$ cat src/rtl/lc3_writeback_arbiter.sv
// LC3 writeback stage: owns the 8x16 register file, arbitrates ALU/load writebacks,
// drives VSR1/VSR2 reads and PSR condition codes. Define WB_BYPASS_EN for write-to-read bypass.
module lc3_writeback_arbiter #(
  parameter int unsigned STARVE_LIMIT = 3
) (
  input  logic        clock,
  input  logic        reset,
  input  logic        alu_wb_valid,
  output logic        alu_wb_ready,
  input  logic [2:0]  alu_wb_dr,
  input  logic [15:0] alu_wb_data,
  input  logic        alu_wb_set_cc,
  input  logic        mem_wb_valid,
  output logic        mem_wb_ready,
  input  logic [2:0]  mem_wb_dr,
  input  logic [15:0] mem_wb_data,
  input  logic [2:0]  sr1,
  input  logic [2:0]  sr2,
  output logic        enable_writeback,
  output logic [15:0] VSR1,
  output logic [15:0] VSR2,
  output logic [2:0]  psr
);

  localparam int unsigned DW   = 16;
  localparam int unsigned AW   = 3;
  localparam int unsigned NREG = 8;
  localparam int unsigned WCW  = (STARVE_LIMIT == 0) ? 1 : $clog2(STARVE_LIMIT + 1);
  localparam logic [WCW-1:0] WAIT_MAX = WCW'(STARVE_LIMIT);
  localparam logic [2:0] PSR_RESET = 3'b010;

  logic [DW-1:0]  rf_q [NREG];
  logic [WCW-1:0] wait_q, wait_d;
  logic [2:0]     psr_q, psr_d;
  logic [DW-1:0]  vsr1_q, vsr1_d;
  logic [DW-1:0]  vsr2_q, vsr2_d;
  logic           wb_en_q;

  logic           wr_en_c;
  logic [AW-1:0]  wr_dr_c;
  logic [DW-1:0]  wr_data_c;
  logic           wr_cc_c;

  // Grant: mem wins contention until the ALU has lost STARVE_LIMIT times in a row.
  always_comb begin
    alu_wb_ready = 1'b0;
    mem_wb_ready = 1'b0;
    if (!reset) begin
      if (alu_wb_valid && mem_wb_valid) begin
        if (wait_q == WAIT_MAX) begin
          alu_wb_ready = 1'b1;
        end else begin
          mem_wb_ready = 1'b1;
        end
      end else begin
        alu_wb_ready = alu_wb_valid;
        mem_wb_ready = mem_wb_valid;
      end
    end
  end

  // Select the winning write and whether it touches the condition codes.
  always_comb begin
    wr_en_c   = 1'b0;
    wr_dr_c   = '0;
    wr_data_c = '0;
    wr_cc_c   = 1'b0;
    if (alu_wb_valid && alu_wb_ready) begin
      wr_en_c   = 1'b1;
      wr_dr_c   = alu_wb_dr;
      wr_data_c = alu_wb_data;
      wr_cc_c   = alu_wb_set_cc;
    end else if (mem_wb_valid && mem_wb_ready) begin
      wr_en_c   = 1'b1;
      wr_dr_c   = mem_wb_dr;
      wr_data_c = mem_wb_data;
      wr_cc_c   = 1'b1;
    end
  end

  // Starvation counter: counts consecutive cycles the ALU waits.
  always_comb begin
    wait_d = wait_q;
    if (!alu_wb_valid || alu_wb_ready) begin
      wait_d = '0;
    end else if (wait_q != WAIT_MAX) begin
      wait_d = wait_q + WCW'(1);
    end
  end

  always_comb begin
    psr_d = psr_q;
    if (wr_en_c && wr_cc_c) begin
      psr_d = {wr_data_c[DW-1], wr_data_c == '0, !wr_data_c[DW-1] && (wr_data_c != '0)};
    end
  end

  always_comb begin
    vsr1_d = rf_q[sr1];
    vsr2_d = rf_q[sr2];
`ifdef WB_BYPASS_EN
    if (wr_en_c && (wr_dr_c == sr1)) begin
      vsr1_d = wr_data_c;
    end
    if (wr_en_c && (wr_dr_c == sr2)) begin
      vsr2_d = wr_data_c;
    end
`endif
  end

  always_ff @(posedge clock) begin
    if (reset) begin
      for (int unsigned i = 0; i < NREG; i++) begin
        rf_q[i] <= '0;
      end
      wait_q  <= '0;
      psr_q   <= PSR_RESET;
      vsr1_q  <= '0;
      vsr2_q  <= '0;
      wb_en_q <= 1'b0;
    end else begin
      if (wr_en_c) begin
        rf_q[wr_dr_c] <= wr_data_c;
      end
      wait_q  <= wait_d;
      psr_q   <= psr_d;
      vsr1_q  <= vsr1_d;
      vsr2_q  <= vsr2_d;
      wb_en_q <= wr_en_c;
    end
  end

  assign enable_writeback = wb_en_q;
  assign VSR1             = vsr1_q;
  assign VSR2             = vsr2_q;
  assign psr              = psr_q;

endmodule

$ cat config.mk
export PLATFORM = asap7
export DESIGN_NAME = lc3_writeback_arbiter
export DESIGN_NICKNAME = d
export VERILOG_FILES = /design/src/rtl/lc3_writeback_arbiter.sv
export SDC_FILE = /design/constraint.sdc
export NUM_CORES = 1
export LEC_CHECK = 0
export BUFFER_PORTS_ARGS = -buffer_cell BUFx2_ASAP7_75t_R
export CORE_UTILIZATION = 60
export CORNER = BC
export CTS_CLUSTER_SIZE = 24
export DETAILED_ROUTE_END_ITERATION = 8
export GPL_TIMING_DRIVEN = 0
export PLACE_DENSITY = 0.86
export SLEW_MARGIN = 15
export SYNTH_ARGS = -nofsm -noshare
export SYNTH_HDL_FRONTEND = slang
export SYNTH_SLANG_ARGS = --single-unit
export TNS_END_PERCENT = 1
$ cat constraint.sdc
# times in ps, capacitances in fF
create_clock -name clock -period 330 [get_ports clock]
set_input_delay 33 -clock clock [delete_from_list [all_inputs] [get_ports clock]]
set_output_delay 33 -clock clock [all_outputs]
set_load 10 [all_outputs]
==> flow_summary_export.csv, run 1 <==
group,metric,value,unit
status,status,"finished, final reports clean",
clocking,cts_buffer_depth,2,
die,io_pins,87,
routing,wl_per_cell,2.64,um
synth,synth_warnings,1,
routing,ant_nets,0,
finish,final_core_util,0.688,
clocking,cts_tree,"built",
clocking,root_buffer,"BUFx4",
timing,max_freq,4060,MHz
finish,fillers,1098,
timing,rsz0062_at_grt,"no",
synth,syn_area_per_cell,0.123,um2
synth,ys_ff_latch,166,
timing,min_period_over_period,0.746,
synth,netlist.area_leader.share,0.365,
power_and_ir_drop,p_sw,0.635,mW
routing,dr.pass1.iters,5,
timing,tightest_slew,59.5,ps
worst_setup_path,critPathSlowestCell,"DFFHQNx1",
worst_setup_path,crit_type,"flop to output port",
synth,synth_area,133,um2
timing,slew_violations,0,
finish,seq_area,48.4,um2
timing,timing.final.crit_period,246,ps
power_and_ir_drop,combinationalPowerShare,0.205,
synth,synth_seq_area_share,0.365,
clocking,clkLatencyLatePin,64,ps
timing,finalClockSkew,4.52,ps
timing,finalSetupViolations,0,
place,port_buffers,80,
timing,setup_tns,0,ps
die,initial_core_util,0.614,
die,rows,54,
die,die-area,284,um2
routing,viasPerCell,8.23,
global_route,grt_max_degree,18,
global_route,grt_pass1_vias,9208,
routing,wl,3.43,mm
power_and_ir_drop,p_int,1.37,mW
power_and_ir_drop,leakagePower,96.8,nW
worst_setup_path,critPathMaxStageDelay,48,ps
routing,first_iter_violations,310,
routing,via_count,10700,
worst_hold_path,hp-class,"primary input to flop",
power_and_ir_drop,ir_worst_vdd,4480,uV
worst_setup_path,start_kind,"flop",
place,gp_congestion,0.603,
power_and_ir_drop,clkPwrFrac,0.359,
power_and_ir_drop,power_density,13500,nW/um2
synth,synth_cells,1078,
flow_run,drv_cap,0,
global_route,grt-ovfl-total,0,
worst_setup_path,crit_chain,"OAI21x1, AND3x1, BUFx2, BUFx2",
clocking,cts_htree_levels,4,
worst_setup_path,endpoint_kind,"output port",
worst_setup_path,path_common_cell,"BUFx2",
clocking,cts_inserted_buffers,17,
worst_setup_path,crit_path_max_fanout,10,
worst_setup_path,required,297,ps
timing,hold_viol,0,
die,core,216,um2
finish,nNetsFinal,1228,
synth,syn_nets,1127,
die,dieWidth,16.9,um
die,die_h,16.9,um
power_and_ir_drop,p_seq_frac,0.436,
clocking,postCtsResizedCells,0,
finish,multi_input_area,69.9,um2
clocking,cts_num_sinks,166,
synth,synth_area_leaders,"DFFHQNx1 (37%), OAI21x1 (12%), OA211x2 (11%)",
global_route,grt_pass1_wl,5.10,mm
place,place_hpwl,2.59,mm
finish,area_growth,12.0,%
global_route,grt_usage,0.145,
power_and_ir_drop,switching_share,0.317,
routing,drcViolationCount,0,
synth,yosysTopAreaCell,"DFFHQNx1",
worst_setup_path,crit_buf_inv,2,
worst_setup_path,arrival,213,ps
finish,drive_gt1_frac,0.408,
worst_setup_path,cpLargestDelayFamily,"buffers and inverters",
synth,ys_types,28,
timing,relSlewSlack,0.814,
clocking,clk_pin_slew,15,ps
finish,antenna_cells,0,
-- power by group through the flow --
stage                     Clock [mW]  Sequential (mW)  Combinational [mW]
after floorplan                    0            0.891               0.332
after global placement             0            0.896               0.402
after detailed placement           0            0.897               0.406
after CTS                      0.717            0.873               0.407
after global routing           0.740            0.875               0.424
final                          0.720            0.873               0.412
-- cells in the final DEF (no fill, tap or decap), drive strengths merged --
cell	count
OR3	49
OR2	4
NOR3	1
AOI22	3
XOR2	1
OA21	116
INV	134
AO32	21
NOR2	33
NAND3	1
OAI21	132
BUF	210
AOI211	1
OR4	3
AND2	6
AND3	4
DFFHQN	166
AND4	1
CKINVDC	7
OR5	3
AO21	64
NAND2	101
OA211	130
-- through the flow --
step	area, um2	power [mW]	hold WS (ps)	instances	setup WS [ps]
2_1_floorplan	133	1.22	32.5	1078	106
3_3_place_gp	142	1.30	40.8	1266	93.5
3_5_place_dp	142	1.30	41.2	1266	91.4
4_1_cts	148	2.00	3.67	1299	85.0
5_1_grt	148	2.04	2.83	1299	76.3
6_report	148	2.01	4.72	1299	83.9
-- kinds of logic after synthesis --
logic type                count (synthesis)  share of synthesized area
AOI/OAI and AO/OA                       467                      0.385
buffers and inverters                   238                      0.108
and+or+nand+nor                         206                      0.141
DFF                                     166                      0.365
xor gates and xnor gates                  1                    0.00121
-- final timing paths --
| check | start | to | slack, ps | cells after the start |
|---|---|---|---|---|
| max | wait_q[0] | alu_wb_ready | 84 | 4 |
| min | mem_wb_valid | enable_writeback | 5 | 3 |
| max reg2reg | wait_q[0] | rf_q[5][9] | 90 | 8 |
| min reg2reg | psr[2] | psr[2] | 41 | 1 |
-- sequential cells by signal, summed over array words and instances, names as in the netlist --
| name | cells |
|---|---|
| VSR1 | 16 |
| enable_writeback | 1 |
| psr | 3 |
| wait_q | 2 |
| rf_q | 128 |
| VSR2 | 16 |
-- worst min-delay path, stage by stage --
cell,delay (ps)
BUFx2,15
OA21x2,18
BUFx2,14
-- timing repair --
| item | 4_1_cts | 5_1_grt |
|---|---|---|
| setup buffers | 0 | 0 |
| endpoints found under the setup margin | 0 | 0 |
| endpoints found under the hold margin | 2 | 0 |
| hold buffers | 2 | 0 |
-- synth_stat cells (all sizes together) --
library cell / count
DFFHQN: 166
OAI21: 132
OA211: 130
INV: 128
OA21: 116
BUF: 110
NAND2: 101
AO21: 64
OR3: 49
NOR2: 33
AO32: 21
AND2: 6
AND3: 4
OR2: 4
AOI22: 3
OR4: 3
OR5: 3
AND4: 1
AOI211: 1
NAND3: 1
NOR3: 1
XOR2: 1
-- layer usage --
layer / global-route usage / routed length (um) / part of all wire
M7: 0.00202 / 5 / 0.0015
M6: 0 / 0 / 0
M5: 0.0333 / 89 / 0.026
M4: 0.0490 / 601 / 0.18
M3: 0.279 / 1580 / 0.46
M2: 0.347 / 1150 / 0.34
-- area by class of cell --
class,instances,area share
buffer,110,0.0581
clock buffer,18,0.0256
clock inverter,13,0.0201
inverter,128,0.0379
multi-input combinational,674,0.471
sequential,166,0.326
tap,108,0.0212
timing repair buffer,82,0.0403
Note: power is estimated with default switching activity, not from simulation.
==> inputs of run 2 (changes only) <==
- ABC_AREA: not set -> 1
- CORE_UTILIZATION: 60 -> 54
- PLACE_DENSITY: 0.86 -> 0.82
- clock period: 330 -> 214 ps (I/O delays scaled with it)
==> flow_summary_export.csv, run 2 <==
group,metric,value,unit
worst_setup_path,timing.rr.start,"wait_q[1]",
place,port_buffers,82,
global_route,grt_usage,0.148,
global_route,grt_pass1_wl,5.48,mm
timing,min_period_over_period,1.04,
clocking,root_buffer,"BUFx4",
synth,async_flop_share,0,
synth,netlist.area_leader.share,0.379,
routing,via_count,10800,
worst_setup_path,endpoint_kind,"flop",
finish,largest_register_ffs,128,
synth,synthTopCellsByCount,"AO21x1 (328), DFFHQNx1 (166), OAI21x1 (99), OR4x1 (96), BUFx2 (83)",
die,dieWidth,17.4,um
timing,finalSetupViolations,102,
synth,synth_warnings,1,
synth,syn_nets,1067,
die,core,232,um2
worst_hold_path,hp-class,"primary input to flop",
routing,viasPerCell,8.27,
status,violations,"negative setup slack",
timing,tightest_slew,61.5,ps
synth,synth_area,128,um2
timing,max_freq,4490,MHz
worst_setup_path,start_kind,"flop",
finish,regMostFlops,"rf_q",
power_and_ir_drop,p_seq_frac,0.408,
power_and_ir_drop,p_sw,0.906,mW
routing,wl,3.70,mm
timing,slew_violations,0,
power_and_ir_drop,p_int,2.19,mW
finish,layout_commonest_cell,"AO21x1",
power_and_ir_drop,switching_share,0.293,
routing,first_iter_violations,344,
die,die-area,302,um2
finish,drive_gt1_frac,0.263,
timing,whs,0.285,ps
die,io_pins,87,
clocking,clk_pin_slew,14,ps
power_and_ir_drop,clkPwrFrac,0.394,
synth,synth_cells,1018,
synth,ys_ff_latch,166,
clocking,cts_tree,"built",
worst_setup_path,rrSetupSlack,-9,ps
worst_setup_path,arrival,272,ps
timing,finalClockSkew,3.65,ps
worst_setup_path,crit_path_max_fanout,6,
synth,yosysTopAreaCell,"DFFHQNx1",
synth,synth_area_leaders,"DFFHQNx1 (38%), AO21x1 (22%), OAI21x1 (9.0%)",
synth,ys_types,22,
timing,timing.final.crit_period,223,ps
die,initial_core_util,0.551,
synth,synth_seq_area_share,0.379,
worst_setup_path,critPathMaxStageDelay,49,ps
flow_run,drv_cap,0,
clocking,cts_num_sinks,166,
routing,wl_per_cell,2.83,um
worst_setup_path,crit_buf_inv,4,
die,die_h,17.4,um
worst_setup_path,r2r_cells,10,
place,gp_congestion,0.646,
worst_setup_path,critPathSlowestCell,"DFFHQNx2",
worst_setup_path,crit_chain,"OAI21x1, NAND2x2, INVx4, AOI22x1, BUFx3, OR2x2, BUFx6f, NAND2x2, BUFx6f, OAI22x1",
die,rows,56,
finish,final_core_util,0.656,
power_and_ir_drop,power_density,20300,nW/um2
power_and_ir_drop,leakagePower,89.4,nW
timing,relSlewSlack,0.808,
worst_hold_path,hold_path_end,"VSR1[8]",
place,place_inst,1212,
global_route,grt-ovfl-total,0,
timing,hold_viol,0,
power_and_ir_drop,ir_worst_vdd,7380,uV
timing,setup_slack,-8.54,ps
global_route,grt_max_degree,17,
worst_setup_path,cpLargestDelayFamily,"buffers and inverters",
routing,ant_nets,0,
finish,mostFrequentLayoutCells,"AO21x1 (328), BUFx2 (186), DFFHQNx1 (164), OAI21x1 (99), OR4x1 (96)",
clocking,cts_inserted_buffers,17,
clocking,cts_buffer_depth,2,
clocking,clkLatencyLatePin,65,ps
place,placed_cell_area,137,um2
routing,dr.pass1.iters,4,
global_route,grt_pass1_vias,9628,
finish,area_growth,19.0,%
timing,setup_tns,-533,ps
timing,rsz0062_at_grt,"yes",
routing,drcViolationCount,0,
finish,fin_cells,1307,
status,status,"finished with violations",
finish,antenna_cells,0,
synth,yosysMostFrequentCell,"AO21x1",
place,place_hpwl,2.62,mm
worst_setup_path,r2r_end,"rf_q[1][14]",
finish,nNetsFinal,1231,
worst_setup_path,required,264,ps
power_and_ir_drop,combinationalPowerShare,0.198,
worst_hold_path,min_from,"sr1[2]",
synth,ys.flop_type,"DFFHQNx1",
clocking,cts_htree_levels,4,
worst_hold_path,holdPathStages,4,
worst_setup_path,crit_type,"flop to flop",
finish,final_area,152,um2
synth,syn_area_per_cell,0.126,um2
==> run 2: cell count changes after synthesis, sizes merged, moves of 32 or more <==
| cell | previous run | this run |
|---|---|---|
| OAI21 | 132 | 99 |
| AO21 | 64 | 328 |
| OA21 | 116 | 1 |
| NAND2 | 101 | 19 |
| AOI21 | 0 | 34 |
| OA211 | 130 | 1 |
| OR4 | 3 | 96 |
| INV | 128 | 75 |
| OAI22 | 0 | 32 |
| OR3 | 49 | 0 |
==> run 2: how the worst max path moves through the flow <==
stage / start / to / depth (start not counted)
after floorplan: wait_q[1] / rf_q[1][15] / 10
after global routing: wait_q[0] / rf_q[4][12] / 10
after CTS: wait_q[1] / rf_q[4][13] / 8
after global placement: wait_q[1] / rf_q[4][11] / 9
final: wait_q[1] / rf_q[1][14] / 10
after detailed placement: wait_q[1] / rf_q[4][13] / 9
==> run 2: metrics by stage <==
stage | setup WS, ps | power, mW
after floorplan | -48.1 | 1.73
after global placement | -57.2 | 1.83
after detailed placement | -59.6 | 1.84
after CTS | -4.24 | 3.07
after global routing | -14.8 | 3.14
final | -8.54 | 3.09
==> run 2: area by class of cell <==
type	count	area (um2)
plain buffers	101	9.55
clock buffers	24	5.22
clock inverters	8	1.43
fillers	1130	79.7
inverters	75	3.43
multi-input cells	675	69.1
flip-flops and latches	166	48.4
well taps	112	3.27
repair buffers	146	11.8
==> run 2: worst reg2reg max path, stage delays in order, from the launching register on <==
cell and delay (ps):
DFFHQNx2 49, OAI21x1 15, NAND2x2 17, INVx4 10, AOI22x1 25, BUFx3 21
OR2x2 15, BUFx6f 13, NAND2x2 12, BUFx6f 20, OAI22x1 11
==> run 2: timing repair <==
item | in CTS | in global routing
hold endpoints to repair | 54 | 1
pin swaps | 24 | 19
gates cloned | 7 | 1
hold buffers | 35 | 1
endpoints found under the setup margin | 132 | 130
resized for setup | 66 | 25
setup buffers | 18 | 2
==> run 2: logic make-up after synthesis <==
kind of cell,share of synthesized area
AOI/OAI and AO/OA,0.409
buffers and inverters,0.0889
DFF,0.379
and+or+nand+nor,0.123
==> run 2: power by group through the flow <==
stage	registers, mW	logic [mW]	clock network (mW)
5_1_grt	1.26	0.627	1.25
2_1_floorplan	1.29	0.438	0
4_1_cts	1.26	0.593	1.21
3_3_place_gp	1.30	0.535	0
6_report	1.26	0.612	1.22
3_5_place_dp	1.30	0.538	0
==> run 2: metal layers <==
metal	wire (um)	track usage
M2	1230	0.333
M3	1730	0.288
M4	603	0.0602
M5	128	0.0389
M6	0	0
M7	6	0.00226
